The PDK used here is IHP SG13G2 with a modified .lib file: the timing, capacitance and power values were changed, while the .lef, .gds and wire RC files are unchanged. All results below are for the modified .lib, and differ from what the original PDK gives.

==> src/rtl/data_hs_pkg.sv <==
// Shared types and helpers for the data handshake arbiter.
package data_hs_pkg;

    // Arbiter state: free to pick a new requester, or locked onto one packet.
    typedef enum logic {
        IDLE = 1'b0,
        LOCK = 1'b1
    } arb_state_t;

    // Width of a port index; never below one bit so a two-port arbiter still
    // has a usable index.
    function automatic int idx_width(input int n);
        if (n <= 2) begin
            return 1;
        end
        return $clog2(n);
    endfunction

endpackage

==> src/rtl/data_hs_rr_pick.sv <==
// Combinational round-robin picker: first set request at or after ptr,
// wrapping modulo N.
module rr_pick #(
    parameter int N  = 4,
    parameter int IW = 2
) (
    input  logic [N-1:0]  req,
    input  logic [IW-1:0] ptr,
    output logic [IW-1:0] grant,
    output logic          any
);

    logic [IW-1:0] idx;

    // Scan from the farthest offset back to ptr so the nearest request wins.
    always_comb begin
        grant = '0;
        any   = 1'b0;
        idx   = '0;
        for (int k = N - 1; k >= 0; k--) begin
            idx = IW'((int'(ptr) + k) % N);
            if (req[idx]) begin
                grant = idx;
                any   = 1'b1;
            end
        end
    end

endmodule

==> src/rtl/data_hs.sv <==
// Packet-locking round-robin arbiter with a single registered output stage.
//
// state | meaning
// ------+-------------------------------------------------------------
// IDLE  | no packet open; grant follows the round-robin scan from rr_ptr
// LOCK  | mid-packet; only lock_id is granted until its last beat
module data_hs_arb
    import data_hs_pkg::*;
#(
    parameter int N_PORTS = 4,
    parameter int D_WIDTH = 32
) (
    input  logic                         clk_i,
    input  logic                         rst_n_i,
    input  logic [N_PORTS*D_WIDTH-1:0]   in_data_i,
    input  logic [N_PORTS-1:0]           in_valid_i,
    input  logic [N_PORTS-1:0]           in_last_i,
    output logic [N_PORTS-1:0]           in_ready_o,
    output logic [D_WIDTH-1:0]           out_data_o,
    output logic                         out_last_o,
    output logic [$clog2(N_PORTS)-1:0]   out_id_o,
    output logic                         out_valid_o,
    input  logic                         out_ready_i,
    output logic                         busy_o
);

    localparam int IW = idx_width(N_PORTS);

    arb_state_t    state_q, state_d;
    logic [IW-1:0] lock_id_q, lock_id_d;
    logic [IW-1:0] rr_ptr_q, rr_ptr_d;

    logic          stage_en;
    logic [IW-1:0] pick_grant;
    logic          pick_any;
    logic [IW-1:0] grant;
    logic          grant_active;
    logic          xfer;
    logic [D_WIDTH-1:0] sel_data;
    logic          sel_last;

    function automatic logic [IW-1:0] inc_wrap(input logic [IW-1:0] v);
        if (int'(v) == N_PORTS - 1) begin
            return '0;
        end
        return v + IW'(1);
    endfunction

    assign stage_en = out_ready_i | ~out_valid_o;
    assign busy_o   = (state_q == LOCK);

    rr_pick #(
        .N  (N_PORTS),
        .IW (IW)
    ) u_pick (
        .req   (in_valid_i),
        .ptr   (rr_ptr_q),
        .grant (pick_grant),
        .any   (pick_any)
    );

    // Grant selection: the locked port owns the output for the whole packet,
    // even while it is not presenting a beat (that is what makes bubbles).
    always_comb begin
        grant        = pick_grant;
        grant_active = pick_any;
        if (state_q == LOCK) begin
            grant        = lock_id_q;
            grant_active = 1'b1;
        end
    end

    // Granted requester's beat, taken straight from the inputs.
    always_comb begin
        sel_data = in_data_i[int'(grant)*D_WIDTH +: D_WIDTH];
        sel_last = in_last_i[grant];
        xfer     = stage_en & grant_active & in_valid_i[grant];
    end

    // Ready goes only to the granted port and only when the stage can accept.
    always_comb begin
        in_ready_o = '0;
        if (stage_en && grant_active) begin
            in_ready_o[grant] = 1'b1;
        end
    end

    // Next-state: lock on a non-final beat, release on the locked port's last
    // beat; the round-robin pointer moves only when a packet completes.
    always_comb begin
        state_d   = state_q;
        lock_id_d = lock_id_q;
        rr_ptr_d  = rr_ptr_q;
        case (state_q)
            IDLE: begin
                if (xfer && !sel_last) begin
                    state_d   = LOCK;
                    lock_id_d = grant;
                end
            end
            LOCK: begin
                if (xfer && sel_last) begin
                    state_d = IDLE;
                end
            end
            default: state_d = IDLE;
        endcase
        if (xfer && sel_last) begin
            rr_ptr_d = inc_wrap(grant);
        end
    end

    // State, lock owner and pointer registers.
    always_ff @(posedge clk_i) begin
        if (!rst_n_i) begin
            state_q   <= IDLE;
            lock_id_q <= '0;
            rr_ptr_q  <= '0;
        end else begin
            state_q   <= state_d;
            lock_id_q <= lock_id_d;
            rr_ptr_q  <= rr_ptr_d;
        end
    end

    // Output stage: load on transfer, drop valid on an empty accepted slot,
    // hold everything while downstream stalls.
    always_ff @(posedge clk_i) begin
        if (!rst_n_i) begin
            out_valid_o <= 1'b0;
            out_last_o  <= 1'b0;
            out_data_o  <= '0;
            out_id_o    <= '0;
        end else if (stage_en) begin
            if (xfer) begin
                out_valid_o <= 1'b1;
                out_last_o  <= sel_last;
                out_data_o  <= sel_data;
                out_id_o    <= grant;
            end else begin
                out_valid_o <= 1'b0;
            end
        end
    end

endmodule

==> config.mk <==
export PLATFORM = ihp-sg13g2
export DESIGN_NAME = data_hs_arb
export DESIGN_NICKNAME = d
export VERILOG_FILES = /design/src/rtl/data_hs_pkg.sv /design/src/rtl/data_hs_rr_pick.sv /design/src/rtl/data_hs.sv
export SDC_FILE = /design/constraint.sdc
export NUM_CORES = 1
export LEC_CHECK = 0
export BUFFER_PORTS_ARGS = -buffer_cell sg13g2_buf_4
export CAP_MARGIN = 40
export CORE_MARGIN = 20
export CORE_UTILIZATION = 43
export CTS_BUF_LIST = sg13g2_buf_8
export CTS_CLUSTER_DIAMETER = 60
export DETAILED_ROUTE_END_ITERATION = 8
export LIB_FILES = /design/modified/sg13g2_stdcell_typ_1p20V_25C.lib
export PLACE_DENSITY_LB_ADDON = 0.3
export SLEW_MARGIN = 25
export SYNTH_ARGS = -nofsm -noshare
export SYNTH_HDL_FRONTEND = slang
export SYNTH_HIERARCHICAL = 1
export SYNTH_SLANG_ARGS = --single-unit
==> constraint.sdc <==
create_clock -name clk_i -period 2.9 [get_ports clk_i]
set_input_delay 0.725 -clock clk_i [delete_from_list [all_inputs] [get_ports clk_i]]
set_output_delay 0.725 -clock clk_i [all_outputs]
set_load 0.02 [all_outputs]
==> ihp-sg13g2_excerpts/config.mk <==
# From ihp-sg13g2/config.mk (excerpt)
# The design's config.mk overrides what is set with ?=.
export DONT_USE_CELLS += \
sg13g2_lgcp_1 \
sg13g2_sighold \
sg13g2_slgcp_1 \
sg13g2_dfrbp_2
export CORE_MARGIN ?= 17.5
export PLACE_DENSITY ?= 0.65
export MIN_ROUTING_LAYER    ?= Metal2
export MAX_ROUTING_LAYER    ?= Metal5
==> ihp-sg13g2_excerpts/tech.lef <==
# From ihp-sg13g2/lef/sg13g2_tech.lef (excerpt)
LAYER Metal1
  TYPE ROUTING ;
  DIRECTION HORIZONTAL ;
  PITCH 0.42 ;
  WIDTH 0.16 ;
END Metal1
LAYER Metal2
  TYPE ROUTING ;
  DIRECTION VERTICAL ;
  PITCH 0.48 ;
  WIDTH 0.20 ;
END Metal2
LAYER Metal3
  TYPE ROUTING ;
  DIRECTION HORIZONTAL ;
  PITCH 0.42 ;
  WIDTH 0.20 ;
END Metal3
LAYER Metal4
  TYPE ROUTING ;
  DIRECTION VERTICAL ;
  PITCH 0.48 ;
  WIDTH 0.20 ;
END Metal4
LAYER Metal5
  TYPE ROUTING ;
  DIRECTION HORIZONTAL ;
  PITCH 0.42 ;
  WIDTH 0.20 ;
END Metal5
# From ihp-sg13g2/lef/sg13g2_stdcell.lef (excerpt)
SITE CoreSite
  CLASS CORE ;
  SIZE 0.48 BY 3.78 ;
END CoreSite
==> ihp-sg13g2_excerpts/setRC.tcl <==
# From ihp-sg13g2/setRC.tcl (excerpt)
# Resistance in kohm and capacitance in pF, per um of wire. Final timing uses extracted values instead.
set_layer_rc -layer Metal2 -resistance 2.53519E-03 -capacitance 1.69121E-04
set_layer_rc -layer Metal3 -resistance 1.54329E-03 -capacitance 1.82832E-04
set_layer_rc -layer Metal4 -resistance 6.31424E-04 -capacitance 1.66454E-04
set_layer_rc -layer Metal5 -resistance 6.84051E-04 -capacitance 8.57431E-05
set_wire_rc -signal -resistance 2.07259E-03 -capacitance 1.73072E-04
set_wire_rc -clock -resistance 2.48603E-03 -capacitance 1.44812E-04
==> ihp-sg13g2_excerpts/modified/cells.lib <==
/* modified .lib (not the original values) */
/* An excerpt, not the whole library; the values are the modified ones that the flow read. It holds,
   for a selection of cell families, the type with the most instances after synthesis of the first
   run. It also covers part of the worst setup path after synthesis of the first run. Delay tables
   are given for some arcs of that path, cut to the rows and columns near its slews and loads. Where
   several tables fit an arc's edges, the slowest sets its delay; tables that set no delay on this
   path are left out. Further tables are examples, with their first few index points only.
   Everything else is left out. */
/* /design/modified/sg13g2_stdcell_typ_1p20V_25C.lib (modified) */
library (sg13g2_stdcell_typ_1p20V_25C) {
  delay_model : table_lookup;
  capacitive_load_unit (1,pf);
  leakage_power_unit : "1pW";
  time_unit : "1ns";
  voltage_unit : "1V";
  nom_voltage : 1.2;
  power_lut_template (POWER_7x7ds1) {
    variable_1 : input_transition_time;
    variable_2 : total_output_net_capacitance;
  }
  lu_table_template (TIMING_DELAY_7x7ds1) {
    variable_1 : input_net_transition;
    variable_2 : total_output_net_capacitance;
  }
  power_lut_template (passive_POWER_7x1ds1) {
    variable_1 : input_transition_time;
  }
  cell (sg13g2_a21o_1) {
    area : 12.7008;
    pin (X) {
      direction : "output";
      function : "((A1*A2)+B1)";
      timing () {
        related_pin : "B1";
        timing_sense : positive_unate;
        timing_type : combinational;
        when : "(A1 * !A2)";
        cell_rise (TIMING_DELAY_7x7ds1) {
          index_1 ("0.0186, 0.0966, 0.174");
          index_2 ("0.001, 0.0234");
          values ( \
            "0.0745804, 0.168047", \
            "0.122598, 0.218264", \
            "0.152562, 0.251519" \
          );
        }
      }
    }
    pin (A1) {
      direction : "input";
      capacitance : 0.00225559;
    }
    pin (A2) {
      direction : "input";
      capacitance : 0.00233009;
    }
    pin (B1) {
      direction : "input";
      capacitance : 0.00218425;
    }
  }
  cell (sg13g2_a21oi_1) {
    area : 9.072;
    cell_leakage_power : 135.083;
    pin (Y) {
      direction : "output";
      function : "!((A1*A2)+B1)";
      internal_power () {
        related_pin : "B1";
        rise_power (POWER_7x7ds1) {
          index_1 ("0.0186, 0.0966");
          index_2 ("0.001, 0.0234, 0.039");
          values ( \
            "0.00141106, 0.0016926, 0.00166662", \
            "0.00137366, 0.00153601, 0.00156623" \
          );
        }
      }
    }
    pin (A1) {
      direction : "input";
      capacitance : 0.00250155;
    }
    pin (A2) {
      direction : "input";
      capacitance : 0.00253108;
    }
    pin (B1) {
      direction : "input";
      capacitance : 0.00238898;
    }
  }
  cell (sg13g2_and2_1) {
    area : 9.072;
    cell_leakage_power : 184.397;
    pin (X) {
      direction : "output";
      function : "(A*B)";
      timing () {
        related_pin : "A";
        timing_sense : positive_unate;
        timing_type : combinational;
        cell_rise (TIMING_DELAY_7x7ds1) {
          index_1 ("0.0186, 0.0966");
          index_2 ("0.001, 0.0234, 0.039");
          values ( \
            "0.0775681, 0.158046, 0.209178", \
            "0.11523, 0.196847, 0.24789" \
          );
        }
      }
    }
    pin (A) {
      direction : "input";
      capacitance : 0.00282224;
    }
    pin (B) {
      direction : "input";
      capacitance : 0.00281509;
    }
  }
  cell (sg13g2_buf_1) {
    area : 7.2576;
    cell_leakage_power : 132.38;
    pin (X) {
      direction : "output";
      function : "A";
    }
    pin (A) {
      direction : "input";
      capacitance : 0.00230866;
    }
  }
  cell (sg13g2_buf_2) {
    area : 9.072;
    pin (X) {
      direction : "output";
      function : "A";
      timing () {
        related_pin : "A";
        timing_sense : positive_unate;
        timing_type : combinational;
        cell_rise (TIMING_DELAY_7x7ds1) {
          index_1 ("0.0186, 0.0966, 0.174");
          index_2 ("0.001, 0.0468");
          values ( \
            "0.0577503, 0.129988", \
            "0.0963137, 0.169665", \
            "0.121265, 0.196142" \
          );
        }
      }
    }
    pin (A) {
      direction : "input";
      capacitance : 0.00267165;
    }
  }
  cell (sg13g2_dfrbpq_1) {
    area : 48.9888;
    cell_leakage_power : 709.617;
    pin (Q) {
      direction : "output";
      function : "IQ";
      timing () {
        related_pin : "CLK";
        timing_sense : non_unate;
        timing_type : rising_edge;
        cell_rise (TIMING_DELAY_7x7ds1) {
          index_1 ("0.0186, 0.0966, 0.174");
          index_2 ("0.001, 0.0234, 0.039");
          values ( \
            "0.201642, 0.285807, 0.341685", \
            "0.250109, 0.335016, 0.391043", \
            "0.283222, 0.367973, 0.423986" \
          );
        }
      }
    }
    pin (CLK) {
      direction : "input";
      capacitance : 0.0026035;
      internal_power () {
        rise_power (passive_POWER_7x1ds1) {
          index_1 ("0.0186, 0.0966, 0.174");
          values ( \
            "0.00695948, 0.00671611, 0.00673275" \
          );
        }
      }
    }
    pin (D) {
      direction : "input";
      capacitance : 0.00133444;
    }
    pin (RESET_B) {
      direction : "input";
      capacitance : 0.00478146;
    }
    ff (IQ,IQN) {
      clear : "RESET_B'";
      clocked_on : "CLK";
      next_state : "D";
    }
  }
  cell (sg13g2_inv_1) {
    area : 5.4432;
    cell_leakage_power : 65.5233;
    pin (Y) {
      direction : "output";
      function : "!(A)";
      timing () {
        related_pin : "A";
        timing_sense : negative_unate;
        timing_type : combinational;
        cell_rise (TIMING_DELAY_7x7ds1) {
          index_1 ("0.0186, 0.0966");
          index_2 ("0.001, 0.0234, 0.039");
          values ( \
            "0.0211816, 0.0874438, 0.131981", \
            "0.0410284, 0.1312, 0.177512" \
          );
        }
      }
    }
    pin (A) {
      direction : "input";
      capacitance : 0.00301082;
    }
  }
  cell (sg13g2_mux4_1) {
    area : 38.1024;
    cell_leakage_power : 650.965;
    pin (X) {
      direction : "output";
      function : "(A0*(!S0*!S1))+(A1*(S0*!S1))+(A2*(!S0*S1))+(A3*(S0*S1))";
      timing () {
        related_pin : "A0";
        timing_sense : positive_unate;
        timing_type : combinational;
        cell_rise (TIMING_DELAY_7x7ds1) {
          index_1 ("0.0186, 0.0966, 0.174");
          index_2 ("0.001, 0.0234");
          values ( \
            "0.204865, 0.323591", \
            "0.253965, 0.372892", \
            "0.295024, 0.415364" \
          );
        }
      }
      internal_power () {
        related_pin : "S1";
        rise_power (POWER_7x7ds1) {
          index_1 ("0.0186, 0.0966");
          index_2 ("0.001, 0.0234");
          values ( \
            "0.00661846, 0.00688475", \
            "0.00687958, 0.00720212" \
          );
        }
      }
    }
    pin (A0) {
      direction : "input";
      capacitance : 0.0033667;
    }
    pin (A1) {
      direction : "input";
      capacitance : 0.00333929;
    }
    pin (A2) {
      direction : "input";
      capacitance : 0.00336507;
    }
    pin (A3) {
      direction : "input";
      capacitance : 0.0034398;
    }
    pin (S0) {
      direction : "input";
      capacitance : 0.00998102;
    }
    pin (S1) {
      direction : "input";
      capacitance : 0.00607184;
    }
  }
  cell (sg13g2_nand3_1) {
    area : 9.072;
    cell_leakage_power : 170.882;
    pin (Y) {
      direction : "output";
      function : "!(A*B*C)";
    }
    pin (A) {
      direction : "input";
      capacitance : 0.00239021;
    }
    pin (B) {
      direction : "input";
      capacitance : 0.00249788;
    }
    pin (C) {
      direction : "input";
      capacitance : 0.00247271;
    }
  }
  cell (sg13g2_nand3b_1) {
    area : 12.7008;
    pin (Y) {
      direction : "output";
      function : "!(!A_N*B*C)";
      timing () {
        related_pin : "A_N";
        timing_sense : positive_unate;
        timing_type : combinational;
        cell_rise (TIMING_DELAY_7x7ds1) {
          index_1 ("0.0186, 0.0966");
          index_2 ("0.001, 0.0234");
          values ( \
            "0.0873036, 0.190005", \
            "0.140472, 0.244179" \
          );
        }
      }
    }
    pin (A_N) {
      direction : "input";
      capacitance : 0.00184472;
    }
    pin (B) {
      direction : "input";
      capacitance : 0.00246766;
    }
    pin (C) {
      direction : "input";
      capacitance : 0.00248157;
    }
  }
  cell (sg13g2_nor2b_1) {
    area : 9.072;
    cell_leakage_power : 174.546;
    pin (Y) {
      direction : "output";
      function : "!(A+!B_N)";
      timing () {
        related_pin : "B_N";
        timing_sense : positive_unate;
        timing_type : combinational;
        cell_rise (TIMING_DELAY_7x7ds1) {
          index_1 ("0.174, 0.3294, 0.6408, 1.263");
          index_2 ("0.001, 0.0234");
          values ( \
            "0.161276, 0.328582", \
            "0.200228, 0.368545", \
            "0.253591, 0.42587", \
            "0.327194, 0.50726" \
          );
        }
      }
    }
    pin (A) {
      direction : "input";
      capacitance : 0.0026896;
    }
    pin (B_N) {
      direction : "input";
      capacitance : 0.00208466;
    }
  }
  cell (sg13g2_o21ai_1) {
    area : 9.072;
    cell_leakage_power : 187.427;
    pin (Y) {
      direction : "output";
      function : "!((A1+A2)*B1)";
      timing () {
        related_pin : "B1";
        timing_sense : negative_unate;
        timing_type : combinational;
        when : "(!A1 * A2)";
        cell_fall (TIMING_DELAY_7x7ds1) {
          index_1 ("0.0186, 0.0966, 0.174");
          index_2 ("0.001, 0.0234");
          values ( \
            "0.0467147, 0.191894", \
            "0.0785176, 0.252305", \
            "0.0954054, 0.303947" \
          );
        }
      }
    }
    pin (A1) {
      direction : "input";
      capacitance : 0.00350641;
    }
    pin (A2) {
      direction : "input";
      capacitance : 0.00347422;
    }
    pin (B1) {
      direction : "input";
      capacitance : 0.00333802;
    }
  }
  cell (sg13g2_or4_2) {
    area : 16.3296;
    cell_leakage_power : 329.965;
    pin (X) {
      direction : "output";
      function : "(A+B+C+D)";
      timing () {
        related_pin : "A";
        timing_sense : positive_unate;
        timing_type : combinational;
        cell_rise (TIMING_DELAY_7x7ds1) {
          index_1 ("0.0186, 0.0966, 0.174");
          index_2 ("0.001, 0.0468, 0.078");
          values ( \
            "0.0909264, 0.179404, 0.231301", \
            "0.144026, 0.232796, 0.284649", \
            "0.18268, 0.273558, 0.325075" \
          );
        }
      }
    }
    pin (A) {
      direction : "input";
      capacitance : 0.00231113;
    }
    pin (B) {
      direction : "input";
      capacitance : 0.00224562;
    }
    pin (C) {
      direction : "input";
      capacitance : 0.00221715;
    }
    pin (D) {
      direction : "input";
      capacitance : 0.00214025;
    }
  }
  cell (sg13g2_tiehi) {
    area : 7.2576;
    cell_leakage_power : 99.8737;
    pin (L_HI) {
      direction : "output";
      function : "1";
    }
  }
}
The following results are with the modified .lib, not the original.
# The excerpt's cells in the synthesized netlist of the first run
# cell_type n total_area_um2
set synth_cell_usage {}
lappend synth_cell_usage {dfrbpq_1 41 2008.5}
lappend synth_cell_usage {a21oi_1 40 362.9}
lappend synth_cell_usage {o21ai_1 36 326.6}
lappend synth_cell_usage {nand3_1 34 308.4}
lappend synth_cell_usage {mux4_1 32 1219.3}
lappend synth_cell_usage {buf_1 23 166.9}
lappend synth_cell_usage {nor2b_1 12 108.9}
lappend synth_cell_usage {and2_1 10 90.7}
lappend synth_cell_usage {a21o_1 3 38.1}
lappend synth_cell_usage {buf_2 3 27.2}
lappend synth_cell_usage {inv_1 3 16.3}
lappend synth_cell_usage {nand3b_1 2 25.4}
lappend synth_cell_usage {or4_2 1 16.3}
lappend synth_cell_usage {tiehi 1 7.3}
lappend synth_cell_usage {{types not in the excerpt (15)} 42 542.4}
lappend synth_cell_usage {{all cells} 283 5265.3}

# Slew, load and delay along the worst setup path after synthesis of the first run
# No wires, ideal clock.
dict set report synth_path_start {
  path_type {input to output}
  port_arrival_ns 0.7250
}
# cell_type pins edge_in_out in_slew_ns fanout load_pF cell_delay_ns
set synth_arcs {}
lappend synth_arcs {nand3b_1 {A_N -> Y} {rise -> rise} 0.0000 1 0.0034 0.0858}
lappend synth_arcs {o21ai_1 {B1 -> Y} {rise -> fall} 0.0750 1 0.0024 0.0803}
lappend synth_arcs {a221oi_1 {B1 -> Y} {fall -> rise} 0.0678 7 0.0213 0.4174}
lappend synth_arcs {nor2b_1 {B_N -> Y} {rise -> rise} 0.4663 2 0.0047 0.2517}
lappend synth_arcs {a21o_1 {B1 -> X} {rise -> rise} 0.0813 1 0.0027 0.1205}
lappend synth_arcs {buf_2 {A -> X} {rise -> rise} 0.0411 9 0.0439 0.1368}
lappend synth_arcs {buf_1 {A -> X} {rise -> rise} 0.1016 10 0.0512 0.2352}
lappend synth_arcs {nor3_1 {B -> Y} {rise -> fall} 0.2227 1 0.0200 0.2039}
dict set report synth_capture {
  arrival_ns 2.2565
  t_required_ns 2.1750
  setup_slack_ns -0.0815
}

The following results are with the modified .lib, not the original.
==> out/qor.yml, run 1 <==
sta:
  final-hold-violation-count: 0
  finalWorstPathRequiredPeriod_ns: 2.867
  fmaxAchievable_ghz: 0.3488
  worst_slew_pin_slew_ns: 0.2968
  final_min_period_over_clock_period: 0.9887
  max_fanout_violation_count: 0
  post-route-worst-setup-slack_ns: 0.03268
  setup_viol: 0
  setup_tns_ns: 0
  maxSlewHeadroom: 0.8816
  clock-skew-final_ns: 0.003765
  timing_max_transition_violations_final: 0
grt:
  maximum_number_of_pins_on_one_net_before_global_route_repair: 9
  antenna_violations_before_repair: 0
  grt_most_used_layer: "Metal2"
  gr-usage-metal4: 0
  groute.usage.overall: 0.09594
  wire_length_of_the_first_global_routing_pass_um: 23490
  groute.layer.metal2.usage: 0.2522
  grt_overflow_total: 0
  vias_in_the_first_global_route: 3280
  grt.metal3_usage: 0.1443
cts:
  cts_root_buffer: "buf_8"
  cts_tree: "done"
  insertion_delay_ns: 0.18
  numCtsBuffers: 9
  cts.path.max_buffers: 2
  clock_sinks: 41
  post_cts_hold_buffer_count: 0
  htree_num_levels: 3
  clock_slew_at_reported_path_ffs_ns: 0.03
route:
  wire_per_inst_um: 29.25
  route.vias.total: 3088
  route.detailed.vias_per_inst: 5.666
  detailedRoute.firstPassIterationCount: 4
  final_antenna_net_count: 0
  drt_drc: 0
  drtIter0Drc: 127
  detail_route.wirelength_um: 15940
synth:
  synth.yosys.seq_area_share: 0.3815
  synth.top_cells.by_area: "dfrbpq_1 38%, mux4_1 23%, a21oi_1 6.9%"
  synth_cell_types: 29
  synth.top_cell.area_share: 0.3815
  postSynthAreaPerCell_um2: 18.61
  synth_seq_cells: 41
  number_of_warnings_printed_during_yosys_synthesis: 4
  synth_top_flop_cell: "dfrbpq_1"
  netlist_instances: 283
  synthDominantAreaCellType: "dfrbpq_1"
  synth.cells.most_frequent: "41 x dfrbpq_1, 40 x a21oi_1, 36 x o21ai_1, 34 x nand3_1, 32 x mux4_1"
  yosys.cell_count.top_type: "dfrbpq_1"
  syn-cell-area_um2: 5265
cells_and_area:
  post-route-util: 0.7352
  synthToLayoutAreaGrowth_pct: 63.16
  drive_gt1_frac: 0.3725
  nets: 679
  antenna-diode-count: 0
placement:
  dp_worst_setup_slack_ns: -0.1351
  numPortBuffers: 179
  dp_hpwl_um: 13610
  gp_congestion: 0.6111
floorplanning:
  die_width_um: 150.7
  fp.coreArea_um2: 11680
  number_of_ports_placed_on_the_die_boundary: 180
  die_area_um2: 22700
  floorplan.rows: 28
  initial_cell_density_of_the_core: 0.4506
  overall_die_height_um: 150.7
  tapCellCount: 0
setup_path:
  start_kind: "input port"
  worstPathMaxFanout: 7
  timing.critical_path.to_type: "primary output"
  timing.setup.critical_path_class: "input port to primary output"
  critPathRequiredTime_ns: 2.17
  worst-endpoint-arrival_ns: 2.14
min_path:
  holdCritPathClass: "flip-flop to flip-flop"
power_and_ir_drop:
  p_per_area_nw_per_um2: 284.7
  static_leak_nw: 406.6
  irDropWorstVdd_uv: 2674
status:
  run_status: "complete, no violations"
job:
  maxCapViolCount: 0
==> final timing paths <==
path / slack [ns] / cells past startpoint / endpoint / startpoint
hold reg to reg: 0.40 / 2 / out_id_o[0] / out_id_o[0]
setup / recovery: 0.03 / 9 / in_ready_o[1] / in_valid_i[3]
setup reg to reg: 0.43 / 10 / out_data_o[4] / rr_ptr_q[1]
hold / removal: 0.40 / 2 / out_id_o[0] / out_id_o[0]
==> final cells by class <==
type | instances | area [um2]
repair buffers | 236 | 3034
inverters | 3 | 16.33
clock buffers | 9 | 212.3
fillers | 527 | 3094
tie cells | 41 | 297.6
clock inverters | 7 | 38.10
flip-flops and latches | 41 | 2009
multi-input cells | 208 | 2985
==> cells in the final DEF, fill, tap and decap left out, types with 2 or more instances in the layout <==
master    instances
tiehi            41
nand3b_1          2
mux4_1           32
buf_4           180
dfrbpq_1         41
buf_2             8
o21ai_1          36
inv_1            10
a21oi_1          40
buf_1            48
nand3_1          34
and2_1           10
a21o_1            3
buf_8             9
nand2_1           2
nor3_2            3
a221oi_1          2
mux2_1            9
nor3_1            6
nand2b_1          3
nor2b_1          12
a22oi_1           3
nor2_1            4
==> stage by stage <==
stage	total power [mW]	hold slack [ns]	instance area (um2)	std cells
after floorplan	1.690	0.4538	5577	323
after global placement	2.127	0.3858	8299	525
after detailed placement	2.160	0.3991	8299	525
after CTS	2.453	0.4080	8549	541
after global routing	2.602	0.4339	8591	545
final	2.446	0.4019	8591	545
==> what timing repair did <==
action | in CTS | in global routing
endpoints found under the setup margin | 0 | 19
setup buffers | 0 | 4
resized for setup | 0 | 4
==> metal layers <==
| metal | wire length [um] | share of wire |
|---|---|---|
| Metal2 | 9094 | 0.57 |
| Metal3 | 6624 | 0.42 |
| Metal4 | 223 | 0.014 |
| Metal5 | 0 | 0 |
==> registers in the layout (all words and copies together), names as in the netlist <==
signal,count
lock_id_q,2
out_data_o,32
out_last_o,1
rr_ptr_q,2
out_valid_o,1
busy_o,1
out_id_o,2
==> power breakdown <==
group,internal [mW],switching [mW],total [mW]
clock network,0.128,0.155,0.283
logic,0.633,0.767,1.40
registers,0.671,0.0913,0.763
==> worst max-delay path, cell delays in order <==
cell	delay, ns
buf_4	0.07
nand3b_1	0.17
o21ai_1	0.13
a221oi_1	0.18
buf_1	0.12
nor2b_1	0.11
a21o_1	0.29
nor3_2	0.19
buf_4	0.16
==> logic make-up after synthesis <==
kind of cell,Yosys count,synth area share
AO/OA/AOI/OAI,84,0.1499
AND/OR/NAND/NOR,82,0.1465
multiplexers,42,0.2664
flip-flops,41,0.3815
buffers and inverters,33,0.05445
other,1,0.001378
Note: power is estimated with default switching activity, not from simulation.
==> run 2, diff against run 1 <==
- CORE_ASPECT_RATIO: default -> 1.2
- CORE_MARGIN: 20 -> default
The following results are with the modified .lib, not the original.
==> out/qor.yml, run 2 (synthesized netlist as in run 1, its figures left out) <==
placement:
  gp_congestion: 0.5984  # was 0.6111
  dp_hpwl_um: 13420  # was 13,610 um
  numPlacedInstances: 528  # was 525
  numPortBuffers: 179  # unchanged
  placedInstanceArea_um2: 8384  # was 8299 um2
  dp_worst_setup_slack_ns: -0.09073  # was -0.1351 ns
route:
  detailedRoute.firstPassIterationCount: 4  # unchanged
  route.detailed.vias_per_inst: 5.777  # was 5.666
  final_antenna_net_count: 0  # unchanged
  detail_route.wirelength_um: 15680  # was 15,940 um
  route.vias.total: 3166  # was 3,088
  drt_drc: 0  # unchanged
  drtIter0Drc: 206  # was 127
  wire_per_inst_um: 28.62  # was 29.25 um
cells_and_area:
  largest_reg_flops: 32  # unchanged
  layout_common_cells: "181 x buf_4, 43 x buf_1, 41 x dfrbpq_1, 41 x tiehi, 40 x a21oi_1"  # was 180 x buf_4, 48 x buf_1, 41 x dfrbpq_1, 41 x tiehi, 40 x a21oi_1
  nFillCells: 550  # was 527
  area_of_the_multi_input_gates_um2: 2983  # was 2985 um2
  synthToLayoutAreaGrowth_pct: 64.75  # was 63.16%
  antenna-diode-count: 0  # unchanged
  post-route-util: 0.7379  # was 0.7352
  stdcell_area_um2: 8675  # was 8591 um2
  drive_gt1_frac: 0.3869  # was 0.3725
  post_layout_nonfiller_instances: 548  # was 545
  register_containing_the_most_flip_flops_in_the_final_layout: "out_data_o"  # unchanged
  final-seq-area_um2: 2009  # unchanged
  final_common_cell: "buf_4"  # unchanged
  nets: 682  # was 679
setup_path:
  rr_worst_depth: 12  # was 10
  timing.critical_path.to_type: "primary output"  # unchanged
  worst-endpoint-arrival_ns: 2.08  # was 2.14 ns
  timing.setup.critical_path_class: "input port to primary output"  # unchanged
  start_kind: "input port"  # unchanged
  worstPathMaxFanout: 7  # unchanged
  critPathRequiredTime_ns: 2.17  # about the same
status:
  run_status: "complete, no violations"  # unchanged
cts:
  cts.path.max_buffers: 2  # unchanged
  clock_sinks: 41  # unchanged
  numCtsBuffers: 9  # unchanged
  htree_num_levels: 3  # unchanged
  cts_root_buffer: "buf_8"  # unchanged
  clock_slew_at_reported_path_ffs_ns: 0.03  # about the same
  post_cts_hold_buffer_count: 0  # unchanged
  insertion_delay_ns: 0.18  # about the same
  cts_tree: "done"  # unchanged
job:
  maxCapViolCount: 0  # unchanged
grt:
  maximum_number_of_pins_on_one_net_before_global_route_repair: 9  # unchanged
  groute.usage.overall: 0.09947  # was 0.09594
  grt_overflow_total: 0  # unchanged
  wire_length_of_the_first_global_routing_pass_um: 23210  # was 23,490 um
  antenna_violations_before_repair: 0  # unchanged
  vias_in_the_first_global_route: 3280  # unchanged
floorplanning:
  floorplan.rows: 31  # was 28
  fp.coreArea_um2: 11760  # was 11,680 um2
  number_of_ports_placed_on_the_die_boundary: 180  # unchanged
  die_area_um2: 21250  # was 22,700 um2
  die_width_um: 136.0  # was 150.7 um
  tapCellCount: 0  # unchanged
  initial_cell_density_of_the_core: 0.4479  # was 0.4506
  overall_die_height_um: 156.2  # was 150.7 um
min_path:
  holdCritPathClass: "flip-flop to flip-flop"  # unchanged
  hold-path-cell-count: 2  # unchanged
sta:
  hold_slack_ns: 0.4155  # was 0.4019 ns
  final-hold-violation-count: 0  # unchanged
  fmaxAchievable_ghz: 0.3566  # was 0.3488 GHz
  max_fanout_violation_count: 0  # unchanged
  clock-skew-final_ns: 0.003464  # was 0.003765 ns
  maxSlewHeadroom: 0.8764  # was 0.8816
  finalWorstPathRequiredPeriod_ns: 2.804  # was 2.867 ns
  post-route-worst-setup-slack_ns: 0.09584  # was 0.03268 ns
  worst_slew_pin_slew_ns: 0.3099  # was 0.2968 ns
  final_min_period_over_clock_period: 0.9670  # was 0.9887
  setup_tns_ns: 0  # unchanged
  setup_viol: 0  # unchanged
  timing_max_transition_violations_final: 0  # unchanged
power_and_ir_drop:
  irDropWorstVdd_uv: 6515  # was 2674 uV
  power.total_mw: 2.463  # was 2.446 mW
  p_per_area_nw_per_um2: 283.9  # was 284.7 nW/um2
  static_leak_nw: 400.5  # was 406.6 nW
==> run 2: path summary, 6_finish.rpt <==
check | endpoint | slack [ns] | from
worst min-delay path | out_id_o[1] | 0.42 | out_id_o[1]
worst max register to register | out_data_o[31] | 0.45 | rr_ptr_q[1]
worst min register to register | out_id_o[1] | 0.42 | out_id_o[1]
worst max-delay path | in_ready_o[3] | 0.1 | in_valid_i[3]
==> run 2: critical path: stages <==
cell and delay (ns):
buf_4 0.08, nand2b_1 0.11, o21ai_1 0.11, a221oi_1 0.28, buf_2 0.19, nor2b_1 0.14
a21oi_1 0.08, nor3_1 0.18, buf_4 0.17
==> run 2: cell type report <==
type	count	share of cell area
tie	41	0.03430
clock buffer	9	0.02447
sequential	41	0.2315
clock inverter	7	0.004392
timing repair buffer	239	0.3595
multi-input combinational	208	0.3439
inverter	3	0.001882
==> run 2: metal layers <==
metal   wire length (um)  GRT usage  share of wire  vias up
Metal1                 -          -              -     1627
Metal3              5752     0.1293           0.37      109
Metal5                 0          0              0        -
Metal4               649   0.003460          0.041        0
Metal2              9280     0.2818           0.59     1430
==> run 2: timing repair <==
action,in CTS,in global routing
endpoints found under the setup margin,0,31
setup buffers,0,5
gates resized for setup,0,5
==> run 2: power breakdown <==
group | internal, mW | switching (mW)
Combinational | 0.651 | 0.764
Clock | 0.128 | 0.154
Sequential | 0.671 | 0.0935
Total | 1.45 | 1.01
==> run 3, diff against run 2 <==
==> constraint.sdc (replaced) <==
create_clock -name clk_i -period 2.9 [get_ports clk_i]
set_input_delay 0.29 -clock clk_i [delete_from_list [all_inputs] [get_ports clk_i]]
set_output_delay 0.29 -clock clk_i [all_outputs]
set_load 0.02 [all_outputs]
The following results are with the modified .lib, not the original.
==> out/qor.yml, run 3 (synthesized netlist as in run 1, its figures left out) <==
route:
  drt_drc: 0  # unchanged
  detailedRoute.firstPassIterationCount: 4  # unchanged
  detail_route.wirelength_um: 15130  # was 15,680 um
  route.detailed.vias_per_inst: 5.550  # was 5.777
  drtIter0Drc: 190  # was 206
  route.vias.total: 2947  # was 3,166
  wire_per_inst_um: 28.50  # was 28.62 um
  final_antenna_net_count: 0  # unchanged
cts:
  cts_repair_resize_count: 0  # unchanged
  cts_post_setup_buffers_inserted: 0  # unchanged
  numCtsBuffers: 9  # unchanged
  cts.path.max_buffers: 2  # unchanged
  cts_root_buffer: "buf_8"  # unchanged
  insertion_delay_ns: 0.18  # about the same
  clock_sinks: 41  # unchanged
  clock_slew_at_reported_path_ffs_ns: 0.03  # about the same
  cts_tree: "done"  # unchanged
  post_cts_hold_buffer_count: 0  # unchanged
  htree_num_levels: 3  # unchanged
sta:
  clock-skew-final_ns: 0.002482  # was 0.003464 ns
  maxSlewHeadroom: 0.8369  # was 0.8764
  grt_setup_unrepaired: "false"
  final_min_period_over_clock_period: 0.9021  # was 0.9670
  fmaxAchievable_ghz: 0.3822  # was 0.3566 GHz
  post-route-worst-setup-slack_ns: 0.2838  # was 0.09584 ns
  final-hold-violation-count: 0  # unchanged
  worst_slew_pin_slew_ns: 0.4089  # was 0.3099 ns
  setup_viol: 0  # unchanged
  max_fanout_violation_count: 0  # unchanged
  setup_tns_ns: 0  # unchanged
  timing_max_transition_violations_final: 0  # unchanged
  finalWorstPathRequiredPeriod_ns: 2.616  # was 2.804 ns
cells_and_area:
  final-seq-area_um2: 2009  # unchanged
  post_layout_nonfiller_instances: 531  # was 548
  register_containing_the_most_flip_flops_in_the_final_layout: "out_data_o"  # unchanged
  drive_gt1_frac: 0.3729  # was 0.3869
  final_common_cell: "buf_4"  # unchanged
  nFillCells: 540  # was 550
  layout_common_cells: "180 x buf_4, 41 x dfrbpq_1, 41 x tiehi"  # was 181 x buf_4, 43 x buf_1, 41 x dfrbpq_1, 41 x tiehi, 40 x a21oi_1
  largest_reg_flops: 32  # unchanged
  synthToLayoutAreaGrowth_pct: 60.75  # was 64.75%
  area_of_the_multi_input_gates_um2: 2963  # was 2983 um2
  antenna-diode-count: 0  # unchanged
  stdcell_area_um2: 8464  # was 8675 um2
  nets: 665  # was 682
setup_path:
  worstPathMaxFanout: 8  # was 7
  critPathCapture: "out_data_o[11]"  # was in_ready_o[3]
  worst-endpoint-arrival_ns: 2.60  # was 2.08 ns
  regToRegSetupSlack_ns: 0.28  # was 0.45 ns
  timing.critical_path.to_type: "flip-flop"  # was primary output
  rr_worst_depth: 12  # unchanged
  start_kind: "flip-flop"  # was input port
  critical_path.reg2reg.endpoint: "out_data_o[11]"  # was out_data_o[31]
  critical_path.startpoint: "rr_ptr_q[1]"  # was in_valid_i[3]
  critPathRequiredTime_ns: 2.88  # was 2.17 ns
  timing.setup.critical_path_class: "flip-flop to flip-flop"  # was input port to primary output
  timing.rr.start: "rr_ptr_q[1]"  # unchanged
placement:
  numPlacedInstances: 515  # was 528
  numPortBuffers: 179  # unchanged
  gp_congestion: 0.6067  # was 0.5984
  placedInstanceArea_um2: 8214  # was 8384 um2
  dp_worst_setup_slack_ns: 0.2689  # was -0.09073 ns
  dp_hpwl_um: 13090  # was 13,420 um
grt:
  grt_overflow_total: 0  # unchanged
  maximum_number_of_pins_on_one_net_before_global_route_repair: 9  # unchanged
  groute.usage.overall: 0.09765  # was 0.09947
  antenna_violations_before_repair: 0  # unchanged
  vias_in_the_first_global_route: 3174  # was 3,280
  wire_length_of_the_first_global_routing_pass_um: 22790  # was 23,210 um
floorplanning:
  fp.coreArea_um2: 11760  # unchanged
  die_width_um: 136.0  # unchanged
  die_area_um2: 21250  # unchanged
  number_of_ports_placed_on_the_die_boundary: 180  # unchanged
  tapCellCount: 0  # unchanged
  overall_die_height_um: 156.2  # unchanged
  initial_cell_density_of_the_core: 0.4479  # unchanged
  floorplan.rows: 31  # unchanged
min_path:
  holdCritPathClass: "input port to flip-flop"  # was flip-flop to flip-flop
  min-delay-start: "rst_n_i"  # was out_id_o[1]
  hold-path-cell-count: 3  # was 2
status:
  run_status: "complete, no violations"  # unchanged
job:
  maxCapViolCount: 0  # unchanged
power_and_ir_drop:
  p_per_area_nw_per_um2: 284.4  # was 283.9 nW/um2
  static_leak_nw: 426.0  # was 400.5 nW
  irDropWorstVdd_uv: 5296  # was 6515 uV
[run 3: cell types whose count changed in the layout (fill, tap and decap cells not counted)]
cell	previous run	this run
buf_1	43	36
nor3_2	2	0
buf_4	181	180
nor2b_2	1	0
nor3_1	7	9
buf_8	12	9
nor2b_1	11	12
buf_2	12	6
a21o_1	2	3
a21o_2	1	0
[run 3: metrics by stage]
| stage | total power, mW | hold WS (ns) | utilization |
|---|---|---|---|
| floorplan | 1.684 | 0.4538 | - |
| global placement | 2.095 | 0.3829 | 0.6987 |
| detailed placement | 2.133 | 0.3932 | 0.6987 |
| CTS | 2.418 | 0.3438 | 0.7200 |
| global route | 2.577 | 0.3517 | 0.7200 |
| finish | 2.407 | 0.3485 | 0.7200 |
[run 3: per-layer routing]
metal | track usage | vias up | routed length, um
Metal1 | - | 1594 | -
Metal2 | 0.2714 | 1326 | 9213
Metal3 | 0.1338 | 27 | 5781
Metal4 | 0 | 0 | 138
Metal5 | 0 | - | 0
[run 3: report_power, final]
group | switching (mW) | total [mW] | internal (mW)
clock | 0.151 | 0.279 | 0.128
sequential | 0.0945 | 0.766 | 0.671
combinational | 0.742 | 1.36 | 0.619
[run 3: final cells by class]
| class | count | share of cell area |
|---|---|---|
| inverters | 3 | 0.001929 |
| clock inverters | 7 | 0.004502 |
| flip-flops and latches | 41 | 0.2373 |
| tie cells | 41 | 0.03516 |
| repair buffers | 222 | 0.3460 |
| multi-input cells | 208 | 0.3501 |
| clock buffers | 9 | 0.02508 |
[run 3: worst min-delay path by stage]
stage | end | slack (ns)
after floorplan | out_id_o[0] | 0.45
after global placement | out_id_o[0] | 0.38
after detailed placement | out_id_o[1] | 0.39
after CTS | out_data_o[27] | 0.34
after global routing | out_data_o[27] | 0.35
final | out_valid_o | 0.35
[run 3: critical path, cell delays in order (launching register included)]
cell and delay (ns):
dfrbpq_1 0.29, nand3b_1 0.13, o21ai_1 0.10, a221oi_1 0.31, buf_1 0.20, nor2b_1 0.19, a22oi_1 0.17, nand4_1 0.16
buf_1 0.15, buf_1 0.17, buf_1 0.18, nand3_1 0.18, a21oi_1 0.18
